--- src/rtl/move_scanner_if.sv ---
// move_scanner_if: move-record handshake between move_scanner and the move-ordering logic.
//   mv_valid  : a move record is presented
//   mv_ready  : downstream accepts the presented record
//   mv_from   : origin square of the move
//   mv_to     : destination square (the square being scanned)
//   mv_piece  : attack code of the mover, 0000 for knight moves
//   mv_knight : record comes from a knight ray
// Modports: master = producer (move_scanner), slave = consumer.
interface move_scanner_if;
  logic       mv_valid;
  logic       mv_ready;
  logic [5:0] mv_from;
  logic [5:0] mv_to;
  logic [3:0] mv_piece;
  logic       mv_knight;

  modport master (
    output mv_valid,
    output mv_from,
    output mv_to,
    output mv_piece,
    output mv_knight,
    input  mv_ready
  );

  modport slave (
    input  mv_valid,
    input  mv_from,
    input  mv_to,
    input  mv_piece,
    input  mv_knight,
    output mv_ready
  );
endinterface

--- src/rtl/move_scanner.sv ---
// move_scanner: walks the board one square at a time, captures that square's 16 move-register
// words (8 sliding/step rays, 8 knight rays), keeps those owned by the engine colour and emits
// them one per handshake as {from, to, piece} records.
//
// Ports:
//   clk, rst     : clock, asynchronous active-high reset
//   start        : begins a scan (ignored while busy)
//   engineColor  : side to move (1 = white), latched on an accepted start
//   sq_sel       : index of the square being read
//   move_bus     : move words of the selected square ([87:0] sliding, [151:88] knight)
//   mv           : move-record handshake (move_scanner_if master)
//   busy, done   : scan in progress / one-cycle completion pulse
//   move_count   : moves accepted in the current or last scan, saturating at 255
//
// Build option: define KNIGHT_SCAN_EN to decode the knight words; without it only sliding
// and step moves are emitted and mv_knight is tied low.
module move_scanner #(
  parameter int unsigned NUM_SQUARES = 64,
  parameter int unsigned SQ_W        = 6
) (
  input  logic              clk,
  input  logic              rst,
  input  logic              start,
  input  logic              engineColor,
  output logic [SQ_W-1:0]   sq_sel,
  input  logic [151:0]      move_bus,
  move_scanner_if.master    mv,
  output logic              busy,
  output logic              done,
  output logic [7:0]        move_count
);

  localparam logic [SQ_W-1:0] LastSq = SQ_W'(NUM_SQUARES - 1);

  typedef enum logic [2:0] {StIdle, StSelect, StLoad, StEmit, StDone} state_e;

  state_e            state_q, state_d;
  logic              color_q, color_d;
  logic [SQ_W-1:0]   sq_sel_q, sq_sel_d;
  logic [7:0]        count_q, count_d;
  logic [15:0]       mask_q, mask_d;
  logic [15:0]       load_mask;
  logic [3:0]        sel_idx;
  logic              emit_valid;

  logic [5:0]        slide_from_q [8];
  logic [3:0]        piece_q      [8];
`ifdef KNIGHT_SCAN_EN
  logic [5:0]        knight_from_q [8];
`else
  logic              unused_knight_bus;
  assign unused_knight_bus = ^move_bus[151:88];
`endif

  // Pending mask built from the live bus; only registered in LOAD.
  always_comb begin
    load_mask = '0;
    for (int i = 0; i < 8; i++) begin
      load_mask[i] = (move_bus[11*i+6 +: 4] != 4'd0) && (move_bus[11*i+10] == color_q);
`ifdef KNIGHT_SCAN_EN
      load_mask[8+i] = move_bus[88+8*i+6] && (move_bus[88+8*i+7] == color_q);
`endif
    end
  end

  // Lowest set mask bit has priority.
  always_comb begin
    sel_idx = 4'd0;
    for (int i = 15; i >= 0; i--) begin
      if (mask_q[i]) sel_idx = 4'(i);
    end
  end

  assign emit_valid = (state_q == StEmit) && (mask_q != 16'd0);

  always_comb begin
    state_d  = state_q;
    color_d  = color_q;
    sq_sel_d = sq_sel_q;
    count_d  = count_q;
    mask_d   = mask_q;
    case (state_q)
      StIdle: begin
        if (start) begin
          color_d  = engineColor;
          sq_sel_d = '0;
          count_d  = 8'd0;
          state_d  = StSelect;
        end
      end
      // Gives the addressed square a cycle to drive move_bus.
      StSelect: state_d = StLoad;
      StLoad: begin
        mask_d  = load_mask;
        state_d = StEmit;
      end
      StEmit: begin
        if (mask_q != 16'd0) begin
          if (mv.mv_ready) begin
            mask_d = mask_q & ~(16'd1 << sel_idx);
            if (count_q != 8'hFF) count_d = count_q + 8'd1;
          end
        end else if (sq_sel_q == LastSq) begin
          state_d = StDone;
        end else begin
          sq_sel_d = sq_sel_q + SQ_W'(1);
          state_d  = StSelect;
        end
      end
      StDone:  state_d = StIdle;
      default: state_d = StIdle;
    endcase
  end

  always_ff @(posedge clk or posedge rst) begin
    if (rst) begin
      state_q  <= StIdle;
      color_q  <= 1'b0;
      sq_sel_q <= '0;
      count_q  <= 8'd0;
      mask_q   <= 16'd0;
      for (int i = 0; i < 8; i++) begin
        slide_from_q[i] <= 6'd0;
        piece_q[i]      <= 4'd0;
`ifdef KNIGHT_SCAN_EN
        knight_from_q[i] <= 6'd0;
`endif
      end
    end else begin
      state_q  <= state_d;
      color_q  <= color_d;
      sq_sel_q <= sq_sel_d;
      count_q  <= count_d;
      mask_q   <= mask_d;
      if (state_q == StLoad) begin
        for (int i = 0; i < 8; i++) begin
          slide_from_q[i] <= move_bus[11*i +: 6];
          piece_q[i]      <= move_bus[11*i+6 +: 4];
`ifdef KNIGHT_SCAN_EN
          knight_from_q[i] <= move_bus[88+8*i +: 6];
`endif
        end
      end
    end
  end

  // Record fields come straight from registers, so they hold while the consumer stalls.
  always_comb begin
    mv.mv_valid  = emit_valid;
    mv.mv_from   = 6'd0;
    mv.mv_to     = 6'd0;
    mv.mv_piece  = 4'd0;
    mv.mv_knight = 1'b0;
    if (emit_valid) begin
      mv.mv_to = 6'(sq_sel_q);
      if (sel_idx[3]) begin
`ifdef KNIGHT_SCAN_EN
        mv.mv_from   = knight_from_q[sel_idx[2:0]];
        mv.mv_knight = 1'b1;
`endif
      end else begin
        mv.mv_from  = slide_from_q[sel_idx[2:0]];
        mv.mv_piece = piece_q[sel_idx[2:0]];
      end
    end
  end

  assign sq_sel     = sq_sel_q;
  assign busy       = (state_q != StIdle);
  assign done       = (state_q == StDone);
  assign move_count = count_q;

endmodule

--- src/flat_wrapper.sv ---
// flat-port wrapper written by rule: the top's interface ports become plain ports
module move_scanner_flat 
#(
  parameter int unsigned NUM_SQUARES = 64,
  parameter int unsigned SQ_W        = 6
)
  (clk, rst, start, engineColor, sq_sel, move_bus, busy, done, move_count, mv_mv_valid, mv_mv_from, mv_mv_to, mv_mv_piece, mv_mv_knight, mv_mv_ready);
  move_scanner_if mv_i ();
  input  logic clk;
  input  logic rst;
  input  logic start;
  input  logic engineColor;
  output logic [SQ_W-1:0] sq_sel;
  input  logic [151:0] move_bus;
  output logic busy;
  output logic done;
  output logic [7:0] move_count;
  output wire logic [$bits(mv_i.mv_valid)-1:0] mv_mv_valid;
  output wire logic [$bits(mv_i.mv_from)-1:0] mv_mv_from;
  output wire logic [$bits(mv_i.mv_to)-1:0] mv_mv_to;
  output wire logic [$bits(mv_i.mv_piece)-1:0] mv_mv_piece;
  output wire logic [$bits(mv_i.mv_knight)-1:0] mv_mv_knight;
  input wire logic [$bits(mv_i.mv_ready)-1:0] mv_mv_ready;
  assign mv_mv_valid = mv_i.mv_valid;
  assign mv_mv_from = mv_i.mv_from;
  assign mv_mv_to = mv_i.mv_to;
  assign mv_mv_piece = mv_i.mv_piece;
  assign mv_mv_knight = mv_i.mv_knight;
  assign mv_i.mv_ready = mv_mv_ready;
  move_scanner #(.NUM_SQUARES(NUM_SQUARES), .SQ_W(SQ_W)) u_core (.clk(clk), .rst(rst), .start(start), .engineColor(engineColor), .sq_sel(sq_sel), .move_bus(move_bus), .mv(mv_i), .busy(busy), .done(done), .move_count(move_count));
endmodule
--- config.mk ---
export PLATFORM = ihp-sg13g2
export DESIGN_NAME = move_scanner_flat
export DESIGN_NICKNAME = d
export VERILOG_FILES = /design/src/rtl/move_scanner_if.sv /design/src/rtl/move_scanner.sv /design/src/flat_wrapper.sv
export SDC_FILE = /design/constraint.sdc
export NUM_CORES = 1
export LEC_CHECK = 0
export ABC_AREA = 1
export ABC_CLOCK_PERIOD_IN_PS = 2300
export BUFFER_PORTS_ARGS = -buffer_cell sg13g2_buf_4
export CORE_MARGIN = 20
export CORE_UTILIZATION = 35
export DETAILED_ROUTE_END_ITERATION = 10
export SKIP_LAST_GASP = 1
export SYNTH_ARGS = -nofsm -noshare
export SYNTH_HDL_FRONTEND = slang
export SYNTH_SLANG_ARGS = --single-unit
--- constraint.sdc ---
create_clock -name clk -period 2.3 [get_ports clk]
set_input_delay 0 -clock clk [delete_from_list [all_inputs] [get_ports clk]]
set_output_delay 0 -clock clk [all_outputs]
set_load 0.1 [all_outputs]
==> impl_metrics.toml, run 1 <==
[final_layout]
seqCellArea_mm2 = 0.00558
finalNonFillerCells = 1031
drive_above_1_share_pct = 21.0
multi_input_comb_area_mm2 = 0.00458
layout.nets = 1176
nFillCells = 1684
final_area_mm2 = 0.0161
layout_commonest_cell = "buf_4"
area_delta_synth_final_pct = 47.4
utilization_pct = 52.5
layout_common_cells = "121 x buf_4, 114 x dfrbpq_1, 97 x inv_1"
antenna_cells = 0

[route]
drc = 0
drt-pass1-iter-count = 5
vias_per_cell = 5.56
post_drt_wl_per_cell_um = 26.3
ant_nets = 0
num_vias = 5733
first_iter_violations = 250
routed_wl_um = 27200

[hold_path]
hold_class = "in -> reg"
min_path_cells = 5
hold_end = "u_core.mask_q[1]$_DFFE_PP0P_"
holdCritStartpoint = "move_bus[21]"

[worst_setup_path]
startpoint_type = "flip-flop"
path_cells = "inv_2, nand2_1, o21ai_1, nand3_1, nand3_1, nand3_1, a21oi_2, nand2_2, buf_1, buf_1, nor2b_1, nor2_1, nand3_1, nand2_1, nor2b_1, buf_8"
r2r-start = "u_core.state_q[1]$_DFFE_PP0P_"
crit_arrival_ns = 2.10
critPathMaxFanout = 6
critPathKind = "reg -> out"
cp.required_ns = 2.30
crit_path_frequent_cell = "nand3_1"
timing.rr.end = "u_core.move_count[4]$_DFFE_PP0P_"
worst_r2r_path_depth = 13
slowest_stage = "a21oi_2"
rrSetupSlack_ns = 0.62
max_stage_delay_ns = 0.19
critPathCaptureType = "primary output"

[timing]
fmax_ghz = 0.477
drv_fanout = 1
worst_slew_pin_slew_ns = 0.345
clock_skew_ns = 0.00406
min_period_ns = 2.10
finalCritPeriodShare_pct = 91.2
finalWorstSetupSlack_ns = 0.202
finalHoldViolCount = 0
slew_headroom_pct = 86.3
setup_viol = 0
slew_viol_final = 0
rsz0062_at_grt = "true"

[place]
dp_hpwl_um = 20200
numPortBuffers = 125
gp_congestion = 0.558
placedCellCount = 875
postPlaceCellArea_mm2 = 0.0130
dp_worst_setup_slack_ns = 0.344

[global_routing]
grt_max_degree = 17
grtUsagemetal3_pct = 13.3
metal2_usage_pct = 18.5
busiest_layer = "Metal2"
use_metal4_pct = 0.0280
first_global_vias = 6103
grt_use_total_pct = 7.83
overflow = 0
grt_pass1_wl_um = 42000
antenna_found_initial = 0

[synthesis]
ys.warnings.count = 1
seq_area_frac_synth_pct = 51.0
synth_area_leader_cell = "dfrbpq_1"
postSynthAreaPerCell_um2 = 15.4
ys_types = 27
synth.top_cell.area_share_pct = 51.0
synth_seq_cells = 114
synthTopCellsByArea = "dfrbpq_1 51%, mux2_1 7.1%, nand2_1 6.4%"
synth_cells = 711
synthesis.nets = 868
synth_area_mm2 = 0.0109

[job]
drv_cap = 0

[cts]
cts_tree = "built"
clock_latency_ns = 0.36
cts_max_level = 5
root_buffer = "buf_8"
cts_buffers = 49
clk_pin_slew_ns = 0.02
cts.sinks = 114
ctsLongestPathBuffers = 3

[die]
floorplan.rows = 46
boundaryPins = 191
core-area_mm2 = 0.0307
die_area_mm2 = 0.0470
die_w_um = 217
start_util_pct = 35.6
die_h_um = 217
tap_cells = 0

[status]
status = "complete, but fails checks"
failed_checks = "fanout limit"

[power_and_ir_drop]
p_per_area_mw_per_mm2 = 723
leakage_nw = 1060
peakVddDrop_v = 0.00955
## synthesized netlist by cell type, drive strengths merged
cell type / number
o21ai: 43
nand2: 118
nor2: 60
nor2b: 40
tielo: 1
a21oi: 28
inv: 88
nor3: 9
nor4: 1
nand3: 70
buf: 38
and2: 1
mux2: 43
xnor2: 8
a221oi: 1
dfrbpq: 114
nand2b: 2
nand4: 39
a21o: 1
a22oi: 6
## worst max-delay path, delay by kind of cell, from the launching register on
kind                   cells  cell delay (ns)
AND/OR/NAND/NOR           10             0.80
flip-flops                 1             0.18
AO/OA/AOI/OAI              2             0.29
buffers and inverters      4             0.46
## timing repair
item | 4_1_cts | 5_1_grt
hold buffers | 88 | 0
setup buffers | 0 | 5
setup endpoints to repair | 7 | 10
pin swaps | 0 | 2
resized for setup | 2 | 11
endpoints found under the hold margin | 92 | 0
## routing by layer
metal   routed length [µm]  up-vias
Metal2               13900     2566
Metal5                   0        -
Metal1                   -     3064
Metal3               12700      103
Metal4                 556        0
## where the power goes
group	total, W	internal, W	switching [W]
logic	0.00455	0.00172	0.00283
clock network	0.00289	0.00207	0.000809
registers	0.00424	0.00392	0.000325
total	0.0117	0.00771	0.00396
## how the worst max path moves through the flow
stage                                              from                    endpoint  cells past startpoint
final                     u_core.mask_q[13]$_DFFE_PP0P_              mv_mv_piece[1]                     16
after global routing      u_core.mask_q[13]$_DFFE_PP0P_              mv_mv_piece[0]                     15
after CTS                 u_core.mask_q[14]$_DFFE_PP0P_               mv_mv_from[4]                     22
after detailed placement  u_core.mask_q[14]$_DFFE_PP0P_               mv_mv_from[4]                     22
after global placement    u_core.mask_q[14]$_DFFE_PP0P_               mv_mv_from[4]                     22
after floorplan                                     rst  u_core.color_q$_DFFE_PP0P_                      1
## flip-flops by register name, indices dropped and copies added (netlist names)
signal,cells
u_core.piece_q,32
u_core.mask_q,16
u_core.sq_sel,6
u_core.color_q,1
u_core.state_q,3
u_core.move_count,8
u_core.slide_from_q,48
## per-stage QoR
stage / TNS [ns] / hold WS (ns) / total power [W]
after floorplan: 0 / 0.114 / 0.00734
after global placement: 0 / 0.183 / 0.00850
after detailed placement: 0 / 0.181 / 0.00855
after CTS: 0 / 0.00451 / 0.0116
after global routing: -0.0218 / 0.0205 / 0.0123
final: 0 / 0.0118 / 0.0117
## kinds of logic (layout without fill, tap and decap cells)
kind of cell | count (synthesis) | in the layout | share of synthesized area (%)
compound gates | 79 | 79 | 6.73
xor+xnor | 8 | 8 | 1.06
buf+inv | 126 | 446 | 7.26
flops | 114 | 114 | 51.0
mux | 43 | 43 | 7.13
other cells | 1 | 1 | 0.0663
simple gates | 340 | 340 | 26.7
## cell type report
cell class	count	share of cell area, %
clock buffers	49	9.32
clock inverters	14	0.472
inverters	88	3.05
multi-input cells	470	28.4
flip-flops and latches	114	34.6
tie cells	1	0.0450
repair buffers	295	24.1
(Power assumes the default switching activity.)
==> run 2: changes to the inputs <==
--- a/config.mk
+++ b/config.mk
@@ -9,8 +9,9 @@
 export ABC_CLOCK_PERIOD_IN_PS = 2300
 export BUFFER_PORTS_ARGS = -buffer_cell sg13g2_buf_4
 export CORE_MARGIN = 20
-export CORE_UTILIZATION = 35
+export CORE_UTILIZATION = 48
 export DETAILED_ROUTE_END_ITERATION = 10
+export PLACE_DENSITY = 0.78
 export SKIP_LAST_GASP = 1
 export SYNTH_ARGS = -nofsm -noshare
 export SYNTH_HDL_FRONTEND = slang
==> run 2 against run 1 <==
- first-iteration DRC count up 16%
- flip-flop and latch count stayed put
- non-clock buffer count shrank 9
- highest routed layer is now Metal5
- clock skew grew 0.0061 ns
- design area down 0.33%
- register-to-register slack about the same
- the flow still finishes with violations (fanout limit)
- utilization up 20 points
- count of clock-buffer cells in the layout did not move
- fmax decreased by 2.2%
==> impl_metrics.toml, run 2 (synthesized netlist as in run 1, its figures left out) <==
[die]
start_util_pct = 49.3
die_w_um = 191
die_h_um = 191
boundaryPins = 191
floorplan.rows = 39
die_area_mm2 = 0.0365
tap_cells = 0
core-area_mm2 = 0.0222

[status]
failed_checks = "fanout limit"
status = "complete, but fails checks"

[cts]
root_buffer = "buf_8"
cts_max_level = 5
cts.sinks = 114
clock_latency_ns = 0.37
cts_tree = "built"
clk_pin_slew_ns = 0.02
cts_buffers = 49
ctsLongestPathBuffers = 3

[global_routing]
first_global_vias = 6311
overflow = 0
grt_pass1_wl_um = 42700
grt_use_total_pct = 10.3
grt_max_degree = 17
antenna_found_initial = 0

[power_and_ir_drop]
total_power_w = 0.0118
peakVddDrop_v = 0.0178
p_per_area_mw_per_mm2 = 731
leakage_nw = 548

[final_layout]
largest-register = "u_core.slide_from_q"
utilization_pct = 72.4
reg_top3 = "u_core.slide_from_q: 48 flops, u_core.piece_q: 32 flops, u_core.mask_q: 16 flops"
nFillCells = 938
layout.nets = 1167
area_delta_synth_final_pct = 46.9
drive_above_1_share_pct = 21.6
antenna_cells = 0
layout_commonest_cell = "buf_4"
largest_register_ffs = 48
layout_common_cells = "125 x buf_4, 114 x dfrbpq_1, 97 x inv_1"

[timing]
slew_viol_final = 0
fmax_ghz = 0.466
slew_headroom_pct = 89.9
worst_slew_pin_slew_ns = 0.254
drv_fanout = 1
min_period_ns = 2.15
tns_ns = 0
setup_viol = 0
finalCritPeriodShare_pct = 93.3
finalHoldViolCount = 0
clock_skew_ns = 0.0102
finalWorstSetupSlack_ns = 0.155
whs_ns = 0.00749

[route]
drc = 0
drt-pass1-iter-count = 4
post_drt_wl_per_cell_um = 27.1
vias_per_cell = 5.88
ant_nets = 0
routed_wl_um = 27700
first_iter_violations = 291
num_vias = 6006

[worst_setup_path]
critPathCaptureType = "primary output"
critPathMaxFanout = 7
startpoint_type = "flip-flop"
crit_arrival_ns = 2.15
cp.required_ns = 2.30
cp-startpoint = "u_core.mask_q[15]$_DFFE_PP0P_"
r2r-start = "u_core.mask_q[13]$_DFFE_PP0P_"
critPathKind = "reg -> out"

[place]
gp_congestion = 0.546
dp_worst_setup_slack_ns = 0.344
dp_hpwl_um = 19900
numPortBuffers = 125

[hold_path]
hold_class = "in -> reg"
holdCritStartpoint = "move_bus[21]"

[job]
drv_cap = 0
==> run 2: cell types whose count changed in the layout (fill, tap and decap cells not counted), sizes merged <==
cell,delta
dlygate4sd3,-2
buf,-7
==> run 2: area by class of cell <==
type,instances,area [µm²],area share (%)
flip-flops and latches,114,5580,34.7
multi-input cells,470,4580,28.5
repair buffers,286,3840,23.9
clock buffers,49,1500,9.35
inverters,88,492,3.06
clock inverters,14,76.2,0.474
tie cells,1,7.26,0.0451
==> run 2: path summary, 6_finish.rpt <==
path / endpoint / slack [ns] / cells past startpoint
worst min-delay path: u_core.mask_q[1]$_DFFE_PP0P_ / 0.007 / 5
worst min register to register: u_core.mask_q[12]$_DFFE_PP0P_ / 0.28 / 2
worst max-delay path: mv_mv_piece[1] / 0.15 / 15
worst max register to register: u_core.mask_q[15]$_DFFE_PP0P_ / 0.62 / 14
max in group asynchronous: u_core.sq_sel[3]$_DFFE_PP0P_ / 1.72 / 4
min in group asynchronous: u_core.piece_q[23]$_DFFE_PP0P_ / 0.17 / 3
==> run 2: timing repair <==
| action | in CTS | in global routing |
|---|---|---|
| gates cloned | 0 | 0 |
| hold buffers | 86 | 0 |
| endpoints found under the setup margin | 5 | 10 |
| pin swaps | 0 | 1 |
| resized for setup | 2 | 15 |
| hold endpoints to repair | 90 | 0 |
| setup buffers | 0 | 2 |
==> run 2: power breakdown <==
part           switching [W]  total, W  internal (W)
Combinational        0.00287   0.00461       0.00173
Clock               0.000826   0.00290       0.00208
Sequential          0.000341   0.00426       0.00392
==> run 2: worst max-delay path, stage by stage (launching register included) <==
cell and delay (ns):
dfrbpq_1 0.20, nor2_1 0.10, o21ai_1 0.09, nand3_1 0.05
nand3_1 0.10, nand3_1 0.07, a21oi_2 0.09, buf_1 0.14
inv_2 0.08, buf_1 0.16, buf_2 0.15, nand4_1 0.12
nand3_1 0.07, nand2_1 0.05, nor2b_1 0.14, buf_8 0.15
==> run 2: stage by stage <==
stage,std cells,instance area (µm²)
3_5_place_dp,871,13000
6_report,1022,16100
3_3_place_gp,871,13000
5_1_grt,1022,16100
4_1_cts,1020,16000
2_1_floorplan,711,10900
==> run 2: metal layers <==
layer / vias up / GRT usage [%] / routed length [µm]
Metal4: 2 / 0.766 / 1340
Metal5: - / 0 / 18
Metal3: 185 / 15.4 / 11800
Metal2: 2779 / 26.2 / 14500
Metal1: 3040 / - / -
==> run 3: changes to the inputs <==
--- a/config.mk
+++ b/config.mk
@@ -8,10 +8,13 @@
 export ABC_AREA = 1
 export ABC_CLOCK_PERIOD_IN_PS = 2300
 export BUFFER_PORTS_ARGS = -buffer_cell sg13g2_buf_4
+export CELL_PAD_IN_SITES_DETAIL_PLACEMENT = 0
+export CELL_PAD_IN_SITES_GLOBAL_PLACEMENT = 1
 export CORE_MARGIN = 20
-export CORE_UTILIZATION = 48
+export CORE_UTILIZATION = 37
 export DETAILED_ROUTE_END_ITERATION = 10
-export PLACE_DENSITY = 0.78
+export PLACE_DENSITY_LB_ADDON = 0.1
+export SKIP_CTS_REPAIR_TIMING = 1
 export SKIP_LAST_GASP = 1
 export SYNTH_ARGS = -nofsm -noshare
 export SYNTH_HDL_FRONTEND = slang
==> constraint.sdc (replaced) <==
create_clock -name clk -period 2.3 [get_ports clk]
set_input_delay 0 -clock clk [delete_from_list [all_inputs] [get_ports clk]]
set_output_delay 0 -clock clk [all_outputs]
set_load 0.005 [all_outputs]
==> run 3 against run 2 <==
- clock power barely moved
- wire length decreased by 2.3%
- global-route usage down 2.4 points
- flip-flop and latch count unchanged
- the flow still finishes with violations (fanout limit)
- combinational power down 26%
- critical endpoint is now mv_mv_from[2]
- largest cell class unchanged
- highest routed layer is now Metal4
- critical path depth grew 8
==> impl_metrics.toml, run 3 (synthesized netlist as in run 1, its figures left out) <==
[status]
status = "complete, but fails checks"
failed_checks = "fanout limit"

[worst_setup_path]
r2r-start = "u_core.state_q[1]$_DFFE_PP0P_"
cp_num_cells = 23
worst-path-buf-inv = 4
path_delay_family = "simple AND/OR/NAND/NOR gates"
critPathMaxFanout = 8
startpoint_type = "flip-flop"
crit_path_frequent_cell = "nand2_2"
max_stage_delay_ns = 0.20
cp.required_ns = 2.30
worst_r2r_path_depth = 9
slowest_stage = "dfrbpq_1"
path_cells = "inv_4, nand2_2, nand2_2, nand2_2, nand2_2, nand2_2, nand2_1, nand2_1, nand2_1, nand2_2, nand2_2, nand2_2, nand2_2, nand2_2, nand2_2, nand2_2, buf_4, buf_2, nand3_1, nand3_1, nand2_1, nor2b_1, buf_4"
rrSetupSlack_ns = 0.38
critPathKind = "reg -> out"
critPathCaptureType = "primary output"
timing.rr.end = "u_core.mask_q[14]$_DFFE_PP0P_"
crit_arrival_ns = 2.08
setup.worst_path.end = "mv_mv_from[2]"
cp-startpoint = "u_core.mask_q[14]$_DFFE_PP0P_"

[timing]
drv_fanout = 1
tns_ns = 0
setup_viol = 0
worst_slew_pin_slew_ns = 0.344
min_period_ns = 2.08
finalHoldViolCount = 0
slew_headroom_pct = 86.3
finalWorstSetupSlack_ns = 0.222
slew_viol_final = 0
fmax_ghz = 0.481
clock_skew_ns = 0.00854
finalCritPeriodShare_pct = 90.3

[die]
start_util_pct = 38.3
die_h_um = 212
tap_cells = 0
floorplan.rows = 44
boundaryPins = 191
die_area_mm2 = 0.0450
core-area_mm2 = 0.0286
die_w_um = 212

[place]
dp_hpwl_um = 20700
postPlaceCellArea_mm2 = 0.0130
gp_congestion = 0.549
numPortBuffers = 125
dp_worst_setup_slack_ns = 0.220
placedCellCount = 868

[cts]
cts_tree = "built"
cts.sinks = 114
ctsLongestPathBuffers = 3
clock_latency_ns = 0.37
cts_max_level = 5
clk_pin_slew_ns = 0.02
root_buffer = "buf_8"
cts_buffers = 49

[route]
routed_wl_um = 27100
ant_nets = 0
vias_per_cell = 5.66
post_drt_wl_per_cell_um = 26.4
num_vias = 5789
first_iter_violations = 238
drc = 0
drt-pass1-iter-count = 5

[final_layout]
antenna_cells = 0
largest_register_ffs = 48
finalNonFillerCells = 1023
reg_top3 = "u_core.slide_from_q: 48 flops, u_core.piece_q: 32 flops, u_core.mask_q: 16 flops"
drive_above_1_share_pct = 21.0
layout_common_cells = "126 x buf_4, 114 x dfrbpq_1, 97 x inv_1"
area_delta_synth_final_pct = 46.2
largest-register = "u_core.slide_from_q"
layout_commonest_cell = "buf_4"
nFillCells = 1558
layout.nets = 1168
final_area_mm2 = 0.0160

[global_routing]
grt_use_total_pct = 7.88
grt_pass1_wl_um = 40100
overflow = 0
antenna_found_initial = 0
first_global_vias = 5874
grt_max_degree = 17

[power_and_ir_drop]
total_power_w = 0.0106
peakVddDrop_v = 0.0104
p_per_area_mw_per_mm2 = 660
leakage_nw = 923

[job]
drv_cap = 0

[hold_path]
hold_class = "in -> async"
[run 3: cell count changes in the layout (fill, tap and decap cells not counted), moves of 2 or more]
cell / change
nor2b_1: +2
buf_8: -4
dlygate4sd3_1: -2
nor2b_2: -2
buf_1: +7
[run 3: worst min-delay path by stage]
stage / cells after the start / end / slack, ns
6_report: 2 / u_core.piece_q[9]$_DFFE_PP0P_ / 0.005
5_1_grt: 2 / u_core.piece_q[9]$_DFFE_PP0P_ / 0.008
2_1_floorplan: 2 / u_core.slide_from_q[10]$_DFFE_PP0P_ / 0.11
3_5_place_dp: 3 / u_core.slide_from_q[3]$_DFFE_PP0P_ / 0.19
3_3_place_gp: 3 / u_core.slide_from_q[3]$_DFFE_PP0P_ / 0.18
4_1_cts: 2 / u_core.slide_from_q[5]$_DFFE_PP0P_ / -0.21
[run 3: final cells by class]
cell class	count	area (µm²)	area share, %
tie cells	1	7.26	0.0453
flip-flops and latches	114	5580	34.9
clock inverters	14	76.2	0.476
multi-input cells	470	4570	28.6
inverters	88	492	3.07
clock buffers	49	1500	9.40
repair buffers	287	3770	23.6
[run 3: per-layer routing]
metal   track usage, %  part of all wire [%]  wire [µm]
Metal2            18.8                    51      13700
Metal4               0                   2.2        605
Metal5               0                     0          0
Metal3            13.3                    47      12700
[run 3: report_power, final]
part           switching, W  internal (W)  total (W)
clock network      0.000815       0.00208    0.00289
logic               0.00180       0.00163    0.00343
registers          0.000333       0.00392    0.00425
total               0.00295       0.00762     0.0106
[run 3: metrics by stage]
| step | hold WS [ns] | utilization (%) |
|---|---|---|
| after detailed placement | 0.187 | 45.4 |
| final | 0.00541 | 56.0 |
| after global routing | 0.00837 | 56.0 |
| after global placement | 0.184 | 45.4 |
| after floorplan | 0.114 | - |
| after CTS | -0.212 | 50.9 |
